`config.mk`:
```
export PLATFORM = ihp-sg13g2
export DESIGN_NAME = etapa_wb
export DESIGN_NICKNAME = d
export VERILOG_FILES = /design/src/rtl/etapa_wb_pkg.sv /design/src/rtl/etapa_wb_contador.sv /design/src/rtl/etapa_wb.sv
export SDC_FILE = /design/constraint.sdc
export NUM_CORES = 1
export LEC_CHECK = 0
export ABC_CLOCK_PERIOD_IN_PS = 4500
export BUFFER_PORTS_ARGS = -buffer_cell sg13g2_buf_2
export CAP_MARGIN = 5
export CORE_UTILIZATION = 39
export CTS_CLUSTER_SIZE = 5
export DETAILED_ROUTE_END_ITERATION = 7
export GPL_ROUTABILITY_DRIVEN = 0
export PLACE_DENSITY_LB_ADDON = 0.08
export SYNTH_ARGS = -nofsm -noshare
export SYNTH_HDL_FRONTEND = slang
export SYNTH_SLANG_ARGS = --single-unit
```
`constraint.sdc`:
```
create_clock -name clk -period 4.5 [get_ports clk]
set_input_delay 0.9 -clock clk [delete_from_list [all_inputs] [get_ports clk]]
set_output_delay 0.9 -clock clk [all_outputs]
set_load 0.01 [all_outputs]
```
`src/rtl/etapa_wb_pkg.sv`:
```
// Shared constants and types for the write-back stage and its pending-write tracking.
package etapa_wb_pkg;

    localparam int NREG    = 8;   // vector and scalar register count
    localparam int CNT_MAX = 3;   // saturation value of a pending-write counter
    localparam int VEC_W   = 32;  // vector datapath width
    localparam int SCA_W   = 8;   // scalar datapath width
    localparam int DIR_W   = 3;   // register address width
    localparam int CNT_W   = 2;   // pending-write counter width

    typedef enum logic {
        SEL_ALU = 1'b0,
        SEL_MEM = 1'b1
    } sel_wb_e;

    // Contents of the MEM/WB pipeline register, i.e. the register-file write port.
    typedef struct packed {
        logic             wrv;
        logic             wrs;
        logic [DIR_W-1:0] dir;
        logic [VEC_W-1:0] data_v;
        logic [SCA_W-1:0] data_s;
    } wb_port_t;

endpackage

```
`src/rtl/etapa_wb_contador.sv`:
```
// Saturating pending-write counter for one register: counts issued but not yet
// retired writes, never wraps, and flags a retire that finds nothing pending.
module contador_pendiente
    import etapa_wb_pkg::*;
#(
    parameter int CNT_MAX = etapa_wb_pkg::CNT_MAX
) (
    input  logic             clk,
    input  logic             rst_n,
    input  logic             inc,
    input  logic             dec,
    output logic [CNT_W-1:0] count,
    output logic             full,
    output logic             underflow
);

    assign full      = (count == CNT_W'(CNT_MAX));
    // A retire with nothing pending is an error even if a new issue lands on the
    // same edge: that issue belongs to a younger instruction.
    assign underflow = dec & (count == '0);

    // Count update: inc and dec together cancel; saturate at both ends.
    always_ff @(posedge clk) begin
        if (!rst_n) begin
            count <= '0;
        end else if (inc & ~dec & ~full) begin
            count <= count + 1'b1;
        end else if (dec & ~inc & (count != '0)) begin
            count <= count - 1'b1;
        end
    end

endmodule

```
`src/rtl/etapa_wb.sv`:
```
// Write-back stage: registers the MEM-stage result onto the register-file write
// port and tracks pending writes per vector and scalar register for decode.
module etapa_wb
    import etapa_wb_pkg::*;
#(
    parameter int NREG    = etapa_wb_pkg::NREG,
    parameter int CNT_MAX = etapa_wb_pkg::CNT_MAX
) (
    input  logic             clk,
    input  logic             rst_n,
    input  logic             valid_in,
    input  logic             reg_wrv_in,
    input  logic             reg_wrs_in,
    input  logic             sel_wb,
    input  logic [DIR_W-1:0] dir_dest_in,
    input  logic [VEC_W-1:0] data_alu_v,
    input  logic [VEC_W-1:0] data_mem_v,
    input  logic [SCA_W-1:0] data_alu_s,
    input  logic [SCA_W-1:0] data_mem_s,
    input  logic             issue_v,
    input  logic             issue_s,
    input  logic [DIR_W-1:0] issue_dir,
    output logic [VEC_W-1:0] data_wrv,
    output logic [SCA_W-1:0] data_wrs,
    output logic [DIR_W-1:0] i_dir_wr,
    output logic             reg_wrv,
    output logic             reg_wrs,
    output logic [NREG-1:0]  busy_v,
    output logic [NREG-1:0]  busy_s,
    output logic             issue_ok,
    output logic             wb_err
);

    wb_port_t         wb_p1;
    logic             wb_err_p1;
    logic [NREG-1:0]  inc_v, inc_s, dec_v, dec_s;
    logic [NREG-1:0]  full_v, full_s, unf_v, unf_s;
    logic [CNT_W-1:0] cnt_v [NREG];
    logic [CNT_W-1:0] cnt_s [NREG];

    // ---- stage p0 (MEM) -> p1 (WB) boundary ----
    // MEM/WB register; data and address only move on a valid result.
    always_ff @(posedge clk) begin
        if (!rst_n) begin
            wb_p1 <= '0;
        end else begin
            wb_p1.wrv <= valid_in & reg_wrv_in;
            wb_p1.wrs <= valid_in & reg_wrs_in;
            if (valid_in) begin
                wb_p1.dir    <= dir_dest_in;
                wb_p1.data_v <= (sel_wb == SEL_MEM) ? data_mem_v : data_alu_v;
                wb_p1.data_s <= (sel_wb == SEL_MEM) ? data_mem_s : data_alu_s;
            end
        end
    end

    assign reg_wrv  = wb_p1.wrv;
    assign reg_wrs  = wb_p1.wrs;
    assign i_dir_wr = wb_p1.dir;
    assign data_wrv = wb_p1.data_v;
    assign data_wrs = wb_p1.data_s;

    // A stalled issue (either target saturated) updates neither counter, so the
    // decode stage can simply retry the whole instruction.
    assign issue_ok = ~((issue_v & full_v[issue_dir]) | (issue_s & full_s[issue_dir]));

    for (genvar k = 0; k < NREG; k++) begin : g_cnt
        assign inc_v[k] = issue_v & issue_ok & (issue_dir == DIR_W'(k));
        assign inc_s[k] = issue_s & issue_ok & (issue_dir == DIR_W'(k));
        assign dec_v[k] = wb_p1.wrv & (wb_p1.dir == DIR_W'(k));
        assign dec_s[k] = wb_p1.wrs & (wb_p1.dir == DIR_W'(k));

        contador_pendiente #(.CNT_MAX(CNT_MAX)) u_cnt_v (
            .clk       (clk),
            .rst_n     (rst_n),
            .inc       (inc_v[k]),
            .dec       (dec_v[k]),
            .count     (cnt_v[k]),
            .full      (full_v[k]),
            .underflow (unf_v[k])
        );

        contador_pendiente #(.CNT_MAX(CNT_MAX)) u_cnt_s (
            .clk       (clk),
            .rst_n     (rst_n),
            .inc       (inc_s[k]),
            .dec       (dec_s[k]),
            .count     (cnt_s[k]),
            .full      (full_s[k]),
            .underflow (unf_s[k])
        );

        assign busy_v[k] = (cnt_v[k] != '0);
        assign busy_s[k] = (cnt_s[k] != '0);
    end

    // Sticky retire-without-pending-write flag, cleared only by reset.
    always_ff @(posedge clk) begin
        if (!rst_n) begin
            wb_err_p1 <= 1'b0;
        end else if ((|unf_v) | (|unf_s)) begin
            wb_err_p1 <= 1'b1;
        end
    end

    assign wb_err = wb_err_p1;

endmodule

```
# Word level (Yosys, flattened, before mapping)
# Cells that the tools add are included.
# totals
inputBits	94
output_inout_bits	63
word_cells	344
register_bits	78
# classes
n_reduce_logical	52
n_bitwise	169
addsub	32
muxes	38
n_lt_le_gt_ge	1
n_eq_ne	30
# op_table
op	n
$and 1x1->1	118
$mux 2	32
$reduce_bool 2->1	32
$not 1->1	49
$add 2x1->2 const B	16
$eq 2x2->1 const B	16
$logic_not 2->1	16
$mux 32	1
$sub 2x1->2 const B	16
$eq 3x3->1 const B	8
$reduce_or 8->1	2
$eq 3x2->1 const B	4
$mux 8	1
$bmux 1 s3	2
$eq 3x1->1 const B	2
$logic_not 3->1	2
$lt 3x4->1 const B	1
$mux 1	2
$or 1x1->1	2

# Longest topological paths before layout
# Gate-level depths: netlist of the first run.
# depth
ltp_word	13
mapped_depth	9
mapped_depth_nobuf	6

# Cells and area by module
# From an unflattened synthesis of the first run, not the netlist that was laid out.
# hier_totals
hier_cells	661
area_unflattened_um2	9251.6
# by_module_without_submodules
mod	seq_area_each_um2	area_per_inst_um2	n_inst	cells_each
etapa_wb	2253.5	5506.7	1	389
contador_pendiente	98.0	234.1	16	17

# Worst setup path before layout of the first run
# Ideal clock, no wire load.
# synth_path
path_kind	input-to-output
startpoint	in issue_dir[1]
endpoint	out issue_ok
path_buffers	3
t_arrival_ns	1.626
t_required_ns	3.600
setup_slack_ns	1.974
path_stages	7
path_cell_list	buf_16 -> and2_2 -> buf_8 -> a221oi_1 -> a221oi_1 -> buf_4 -> nor2_1
# synth_via
elab_chain_len	5
# synth_lines
element	line	source
from (decl)	etapa_wb.sv:22	input logic [DIR_W-1:0] issue_dir,
$bmux 1 s3	etapa_wb.sv:65	assign issue_ok = ~((issue_v & full_v[issue_dir]) | (issue_s & full_s[issue_dir]));
$mux 1 (implied by the code)	etapa_wb.sv:65	
$and 1x1->1	etapa_wb.sv:65	
$or 1x1->1 (*)	etapa_wb.sv:65	
$not 1->1 (*)	etapa_wb.sv:65	
to (decl)	etapa_wb.sv:30	output logic issue_ok,
# Every way passes the cells marked *; elsewhere a longest branch is shown, timed or not. The select of a mux whose other input is x is not followed.

# Worst setup path after layout of the first run
# layout_path
startpoint	in issue_dir[0]
endpoint	out issue_ok
# The elaborated chain is that of the path after synthesis.

==> metrics.cfg, run 1 <==
[hold_path]
hp-class = flop to flop
min_to = g_cnt[2].u_cnt_v.count[1]
hold_path_startpoint = g_cnt[2].u_cnt_v.count[1]
hold_depth = 2

[clocking]
clkSinkCount = 78
clk_pin_slew_ns = 0.03
numCtsBuffers = 17
cts.htree.levels = 4
clk_path_buf_depth = 2
cts_tree = built
postCtsHoldBufs = 0
root_buffer = buf_8
clkLatencyLatePin_ns = 0.30
post-cts-setup-buffers = 0
cts_resized = 0

[synth]
yosysWarningCount = 1
synth.avg_cell_area_um2 = 15.1
ys_seq_elements = 78
netlist_instances = 606
synth_cell_type_count = 33
seq_area_frac_synth_pct = 41.8
synth_area_um2 = 9130

[sta]
fin_ws_ns = 1.74
final.min_clock_period_ns = 2.76
clock_skew_ns = 0.00320
clock.fmax_mhz = 363
finalHoldViolCount = 0
fanout_violations = 1
finalSetupViolations = 0
tns_ns = 0
tightest_slew_ns = 0.509
rsz0062_at_grt = false
min_period_over_period_pct = 61.2
maxSlewHeadroom_pct = 79.7
slew_viol_final = 0

[power]
power.density_nw_per_um2 = 164
finalPower_uw = 1920
vdd_drop_max_mv = 2.55
power_leakage_uw = 0.766

[floorplan]
design.core.area_um2 = 23100
tap_cells = 0
die_y_um = 188
num_rows = 40
io_pins = 157
dieArea_um2 = 35400
die_w_um = 188
initial_core_util_pct = 39.6

[global_routing]
grt_pass1_vias = 4895
track_usage_pct = 7.97
grt_max_degree = 17
grt_pass1_wl_um = 32400
grt.overflow.total = 0
antenna_found_initial = 0

[routing]
via_per_inst = 5.62
vias = 4779
wl_metal4_um = 790
routed-wl-metal3_um = 9230
firstDrtPassIters = 4
top_layer = Metal4
first_iter_violations = 204
routedLengthmetal2_um = 11000
drc_errors = 0
wl_per_cell_um = 24.7
routed_wirelength_um = 21000
ant_nets = 0

[critical_path]
worstRegToRegCells = 6
cp-start-kind = input port
crit_required_ns = 3.60
reg2reg_from = g_cnt[3].u_cnt_v.count[1]
cp_max_fo = 8
r2r_slack_ns = 2.89
crit-reg2reg-capture = g_cnt[6].u_cnt_v.count[0]
arrival_ns = 1.86
path_class = input port to output pin
crit_path_end_kind = output pin

[status]
run_status = complete, but fails checks
violations = max-fanout violations

[layout]
n_fill_cell = 1391
antenna-diode-count = 0
fin_nets = 945
syn_to_final_growth_pct = 28.4
drive_gt1_share_pct = 23.4

[placement]
place_ws_ns = 1.75
dp_hpwl_um = 17300
port-buffer-count = 156

[flow_run]
drv_cap = 0

-- metrics by stage --
step	utilization [%]	hold WS, ns	area, um2	cells
floorplan	-	0.279	9690	683
global placement	47.5	0.298	11000	832
detailed placement	47.5	0.306	11000	832
CTS	50.8	0.314	11700	851
global route	50.8	0.323	11700	851
finish	50.8	0.311	11700	851
-- logic make-up after synthesis --
| logic type | Yosys count | share of synthesized area (%) |
|---|---|---|
| and+or+nand+nor | 304 | 30.9 |
| AOI/OAI and AO/OA | 104 | 11.8 |
| DFF | 78 | 41.8 |
| buffers and inverters | 71 | 6.20 |
| muxes | 40 | 7.95 |
| xor gates and xnor gates | 8 | 1.27 |
| other | 1 | 0.0795 |
-- layer usage --
metal,GRT usage [%],up-vias
Metal3,12.6,114
Metal2,20.0,2100
Metal1,-,2565
Metal5,0,-
Metal4,0.0628,0
-- synth_stat cells --
cell type | instances | area (um2)
buf_8 | 1 | 23.6
nor2_1 | 62 | 450
buf_16 | 1 | 45.4
nand3_1 | 30 | 272
nor3_2 | 16 | 261
and2_1 | 8 | 72.6
or3_1 | 6 | 76.2
inv_1 | 22 | 120
a21oi_2 | 7 | 102
buf_4 | 5 | 72.6
a221oi_1 | 14 | 203
nor4_1 | 3 | 32.7
or2_1 | 14 | 127
and2_2 | 1 | 10.9
tiehi | 1 | 7.26
and4_1 | 1 | 14.5
nand2b_1 | 11 | 99.8
nand3b_1 | 4 | 50.8
o21ai_1 | 8 | 72.6
buf_1 | 42 | 305
mux2_1 | 40 | 726
nand4_1 | 6 | 65.3
dfrbpq_1 | 78 | 3820
a21o_1 | 4 | 50.8
a21oi_1 | 69 | 626
a22oi_1 | 2 | 21.7
nand2_1 | 37 | 269
nor2b_1 | 48 | 435
and3_1 | 10 | 127
xnor2_1 | 8 | 116
or4_1 | 4 | 58.1
nor2b_2 | 2 | 25.4
nor3_1 | 41 | 372
-- worst max path at each step --
| stage | depth (start not counted) | start | to |
|---|---|---|---|
| 2_1_floorplan | 7 | issue_dir[1] | issue_ok |
| 3_3_place_gp | 7 | issue_dir[0] | issue_ok |
| 3_5_place_dp | 7 | issue_dir[0] | issue_ok |
| 4_1_cts | 7 | issue_dir[0] | issue_ok |
| 5_1_grt | 7 | issue_dir[0] | issue_ok |
| 6_report | 7 | issue_dir[0] | issue_ok |
-- report_power, final --
group	switching, uW	internal [uW]	total, uW
sequential	11.6	973	984
combinational	89.7	84.9	175
clock	227	533	760
-- area by class of cell --
| cell class | count | area (um2) | share of cell area [%] |
|---|---|---|---|
| flip-flops and latches | 78 | 3820 | 32.6 |
| tie cells | 78 | 566 | 4.83 |
| clock buffers | 17 | 749 | 6.39 |
| repair buffers | 198 | 1720 | 14.7 |
| multi-input cells | 456 | 4740 | 40.4 |
| inverters | 22 | 120 | 1.02 |
| clock inverters | 2 | 10.9 | 0.0929 |
-- layout by cell type, fill, tap and decap left out --
master,count
nor3_1,41
nand2b_1,11
nand3_1,30
and2_1,8
dfrbpq_1,78
tiehi,78
buf_1,42
and2_2,1
a21oi_2,7
buf_2,156
inv_1,24
a22oi_1,2
nor2b_2,2
nand2_1,37
nor4_1,3
a221oi_1,14
nand4_1,6
nor2_1,62
a21o_1,4
nor3_2,16
nor2b_1,48
buf_8,1
mux2_1,40
and4_1,1
buf_16,16
or2_1,14
xnor2_1,8
or4_1,4
and3_1,10
nand3b_1,4
or3_1,6
o21ai_1,8
a21oi_1,69
-- state kept, by name, indices dropped and copies added (netlist names) --
signal and count:
data_wrs 8, g_cnt.u_cnt_s.count 16, reg_wrs 1, i_dir_wr 3, wb_err 1, g_cnt.u_cnt_v.count 16, reg_wrv 1, data_wrv 32
-- critical path: stages --
cell	delay (ns)
buf_2	0.07
buf_1	0.17
and2_2	0.20
a221oi_1	0.12
a221oi_1	0.21
nor2_1	0.09
buf_2	0.10
No activity file was read; power rests on OpenSTA's default activity.
==> run 2, diff against run 1 <==
--- a/config.mk
+++ b/config.mk
@@ -5,7 +5,8 @@
 export SDC_FILE = /design/constraint.sdc
 export NUM_CORES = 1
 export LEC_CHECK = 0
-export ABC_CLOCK_PERIOD_IN_PS = 4500
+export ABC_AREA = 1
+export ABC_CLOCK_PERIOD_IN_PS = 2750
 export BUFFER_PORTS_ARGS = -buffer_cell sg13g2_buf_2
 export CAP_MARGIN = 5
 export CORE_UTILIZATION = 39
==> constraint.sdc (replaced) <==
create_clock -name clk -period 2.75 [get_ports clk]
set_input_delay 0.55 -clock clk [delete_from_list [all_inputs] [get_ports clk]]
set_output_delay 0.55 -clock clk [all_outputs]
set_load 0.01 [all_outputs]
==> metrics.cfg, run 2 <==
[global_routing]
antenna_found_initial = 0
grt_pass1_wl_um = 33600
track_usage_pct = 8.56
grt_pass1_vias = 5358
grt_max_degree = 17
grt.overflow.total = 0

[power]
swShare_pct = 18.3
vdd_drop_max_mv = 4.21
power.density_nw_per_um2 = 273
power_leakage_uw = 0.719
pwr-share-seq_pct = 51.3
pwr-share-comb_pct = 9.4
p_clk_share_pct = 39.2
power.net_switching_uw = 583
p_int_uw = 2600

[layout]
final_area_um2 = 11700
largest_register_ffs = 32
final_cell_mix = buf_2, nand2_1, nor2_1, a21oi_1
syn_to_final_growth_pct = 30.1
final_common_cell = buf_2
n_fill_cell = 1346
regArea_um2 = 3820
multi_input_area_um2 = 4490
drive_gt1_share_pct = 19.8
fin_nets = 1062
antenna-diode-count = 0
fin_util_pct = 52.4

[synth]
seq_area_frac_synth_pct = 42.6
synth_area_um2 = 8980
synth_cell_type_count = 24
yosysWarningCount = 1
synth_top_cell_by_area = dfrbpq_1
synthFlopType = dfrbpq_1
netlist_instances = 712
ys_top_cells_by_count = nand2_1, nor2_1, a21oi_1
synth_area_leaders = dfrbpq_1, nand2_1, a21oi_1
synth_top_area_share_pct = 42.6
ys_seq_elements = 78
synth.avg_cell_area_um2 = 12.6
synth.most_common_cell = nand2_1

[floorplan]
num_rows = 39
initial_core_util_pct = 40.3
die_y_um = 187
io_pins = 157
dieArea_um2 = 34900
design.core.area_um2 = 22300
tap_cells = 0
die_w_um = 187

[critical_path]
slowest_stage = nor2_2
path_class = input port to output pin
path_cells = buf_2, inv_4, nand2_2, nor2_1, nor2_1, nand3_1, nand2_1, nor2b_1, nor2_2, buf_2
crit_required_ns = 2.20
arrival_ns = 1.37
cp_max_fo = 8
critPathMaxStageDelay_ns = 0.15
crit_path_end_kind = output pin
cp-start-kind = input port

[clocking]
cts_tree = built
postCtsHoldBufs = 0
cts_resized = 0
root_buffer = buf_8
clkLatencyLatePin_ns = 0.29
cts.htree.levels = 4
clk_path_buf_depth = 2
clkSinkCount = 78
post-cts-setup-buffers = 0
numCtsBuffers = 17
clk_pin_slew_ns = 0.03

[routing]
routed_wirelength_um = 22000
wl_metal4_um = 532
routedLengthmetal2_um = 11200
wl_per_cell_um = 22.7
firstDrtPassIters = 6
ant_nets = 0
drc_errors = 0
vias = 5319
first_iter_violations = 315
routed-wl-metal3_um = 10300
via_per_inst = 5.49

[sta]
rsz0062_at_grt = false
tightest_slew_ns = 0.307
maxSlewHeadroom_pct = 87.8
slew_viol_final = 0
clock_skew_ns = 0.00264
clock.fmax_mhz = 520
min_period_over_period_pct = 69.9
fin_ws_ns = 0.828
final.min_clock_period_ns = 1.92
finalHoldViolCount = 0
finalSetupViolations = 0
whs_ns = 0.305
fanout_violations = 1
tns_ns = 0

[hold_path]
hp-class = flop to flop

[placement]
place_area_um2 = 10900
dp_hpwl_um = 18400
port-buffer-count = 156
place_ws_ns = 0.734

[status]
run_status = complete, but fails checks
violations = max-fanout violations

[flow_run]
drv_cap = 0

-- run 2: cells by family after synthesis --
group | share of synthesized area (%)
AO/OA/AOI/OAI | 14.5
buffers and inverters | 7.34
flip-flops | 42.6
other | 0.0809
AND/OR/NAND/NOR | 35.5
-- run 2: final timing paths --
path	from	endpoint	slack, ns	depth (start not counted)
max	issue_dir[1]	issue_ok	0.83	10
min	g_cnt[6].u_cnt_v.count[1]	g_cnt[6].u_cnt_v.count[1]	0.31	2
max reg2reg	g_cnt[0].u_cnt_v.count[1]	g_cnt[3].u_cnt_s.count[0]	1.17	12
min reg2reg	g_cnt[6].u_cnt_v.count[1]	g_cnt[6].u_cnt_v.count[1]	0.31	2
-- run 2: layout make-up --
cell class,instances,area share (%)
Multi-Input combinational cell,538,38.5
Sequential cell,78,32.7
Timing Repair Buffer,195,14.5
Clock buffer,17,6.42
Tie cell,78,4.85
Inverter,60,2.91
Clock inverter,2,0.0933
-- run 2: stage by stage --
step,cells,total power [uW]
floorplan,789,1810
global placement,949,1940
detailed placement,949,1950
finish,968,3180
global route,968,3300
CTS,968,3210
-- run 2: worst max-delay path: cells and delay by family --
kind	cells	cell delay, ns
and+or+nand+nor	7	0.55
buffers and inverters	3	0.26
-- run 2: routing by layer --
metal	vias to the layer above	GRT usage, %	share of wire [%]
Metal1	2816	-	-
Metal2	2384	20.5	51
Metal3	113	14.4	47
Metal4	6	0	2.4
Metal5	-	0	0.077
-- run 2: power by group through the flow --
stage / Clock, uW / Combinational [uW] / Sequential, uW
after CTS: 1280 / 300 / 1630
after detailed placement: 0 / 298 / 1650
after global routing: 1320 / 337 / 1640
after floorplan: 0 / 160 / 1650
after global placement: 0 / 295 / 1650
final: 1250 / 300 / 1630
==> run 3, diff against run 2 <==
--- a/config.mk
+++ b/config.mk
@@ -6,7 +6,7 @@
 export NUM_CORES = 1
 export LEC_CHECK = 0
 export ABC_AREA = 1
-export ABC_CLOCK_PERIOD_IN_PS = 2750
+export ABC_CLOCK_PERIOD_IN_PS = 1700
 export BUFFER_PORTS_ARGS = -buffer_cell sg13g2_buf_2
 export CAP_MARGIN = 5
 export CORE_UTILIZATION = 39
==> constraint.sdc (replaced) <==
create_clock -name clk -period 1.7 [get_ports clk]
set_input_delay 0.34 -clock clk [delete_from_list [all_inputs] [get_ports clk]]
set_output_delay 0.34 -clock clk [all_outputs]
set_load 0.01 [all_outputs]
==> metrics.cfg, run 3 (synthesis results as in run 2) <==
[hold_path]
hp-class = input port to flop
hold_depth = 2
hold_path_startpoint = reg_wrv_in
min_to = reg_wrv

[global_routing]
grt_pass1_wl_um = 33800
antenna_found_initial = 0
top_usage_layer = Metal2
grt_max_degree = 17
grt_pass1_vias = 5448
globalRoutemetal3Util_pct = 14.8
grt_use_metal2_pct = 20.0
grt.overflow.total = 0
track_usage_pct = 8.59
use_metal4_pct = 0

[critical_path]
cp_max_fo = 8
arrival_ns = 1.20
path_common_cell = nor2_1
crit_required_ns = 1.36
path_class = flop to output pin
reg2reg_from = g_cnt[6].u_cnt_s.count[1]
cp_top_family = simple AND/OR/NAND/NOR gates
worstRegToRegCells = 12
path_cells = nand2_1, nor2_1, nor2_1, nand3_1, nor2b_1, nor2_2, buf_2
slowest_stage = dfrbpq_1
cp-start-kind = flop
crit-reg2reg-capture = g_cnt[3].u_cnt_s.count[1]
cp_num_buf_inv = 1
crit_path_end_kind = output pin
r2r_slack_ns = 0.29
critPathMaxStageDelay_ns = 0.19

[layout]
drive_gt1_share_pct = 20.1
largest_register_ffs = 32
antenna-diode-count = 0
n_fill_cell = 1316
fin_util_pct = 52.7
final_cell_mix = buf_2, nand2_1, nor2_1, a21oi_1
final_common_cell = buf_2
fin_nets = 1068
syn_to_final_growth_pct = 30.8

[routing]
ant_nets = 0
firstDrtPassIters = 5
drc_errors = 0
wl_per_cell_um = 22.6
via_per_inst = 5.46
routed_wirelength_um = 22000
first_iter_violations = 324
vias = 5322

[sta]
maxSlewHeadroom_pct = 87.5
min_period_over_period_pct = 90.6
final.min_clock_period_ns = 1.54
tns_ns = 0
clock_skew_ns = 0.00468
clock.fmax_mhz = 649
rsz0062_at_grt = false
finalHoldViolCount = 0
tightest_slew_ns = 0.314
fanout_violations = 1
whs_ns = 0.208
slew_viol_final = 0
finalSetupViolations = 0

[floorplan]
tap_cells = 0
die_w_um = 187
dieArea_um2 = 34900
die_y_um = 187
num_rows = 39
initial_core_util_pct = 40.3
io_pins = 157
design.core.area_um2 = 22300

[clocking]
numCtsBuffers = 17
cts.htree.levels = 4
cts_tree = built
root_buffer = buf_8
clk_path_buf_depth = 2
clk_pin_slew_ns = 0.03
cts_resized = 0
clkSinkCount = 78
postCtsHoldBufs = 0
post-cts-setup-buffers = 0
clkLatencyLatePin_ns = 0.30

[power]
power_leakage_uw = 0.722
finalPower_uw = 5160
power.density_nw_per_um2 = 440
vdd_drop_max_mv = 12.0

[placement]
dp_hpwl_um = 18300
port-buffer-count = 156

[status]
violations = max-fanout violations
run_status = complete, but fails checks

[flow_run]
drv_cap = 0

-- run 3: metal layers --
layer	routed length [um]	vias up	part of all wire [%]
Metal1	-	2825	-
Metal2	11200	2357	51
Metal3	10300	135	47
Metal4	547	5	2.5
Metal5	29	-	0.13
-- run 3: how the worst max path moves through the flow --
stage,depth (start not counted),slack [ns],end,start
finish,7,0.16,issue_ok,g_cnt[1].u_cnt_s.count[1]
global route,7,0.04,issue_ok,g_cnt[3].u_cnt_s.count[0]
CTS,7,0.13,issue_ok,g_cnt[3].u_cnt_s.count[1]
detailed placement,14,0.06,g_cnt[5].u_cnt_v.count[1],issue_dir[1]
global placement,14,0.11,g_cnt[5].u_cnt_v.count[1],issue_dir[1]
floorplan,12,0.33,g_cnt[3].u_cnt_s.count[1],issue_dir[2]
-- run 3: final cells by class --
type	instances	area [um2]	share of cell area [%]
clock inverter	2	10.9	0.0927
tie	78	566	4.82
multi-input combinational	538	4490	38.2
inverter	60	339	2.89
timing repair buffer	201	1760	15.0
sequential	78	3820	32.6
clock buffer	17	749	6.38
-- run 3: power by group --
part	internal, uW	switching [uW]
Combinational	203	293
Sequential	2600	42.2
Clock	1410	616
-- run 3: stage by stage --
step	cells	area [um2]	setup slack [ns]
6_report	974	11700	0.160
4_1_cts	974	11700	0.130
3_3_place_gp	955	11000	0.111
5_1_grt	974	11700	0.0437
3_5_place_dp	955	11000	0.0577
2_1_floorplan	789	9530	0.326
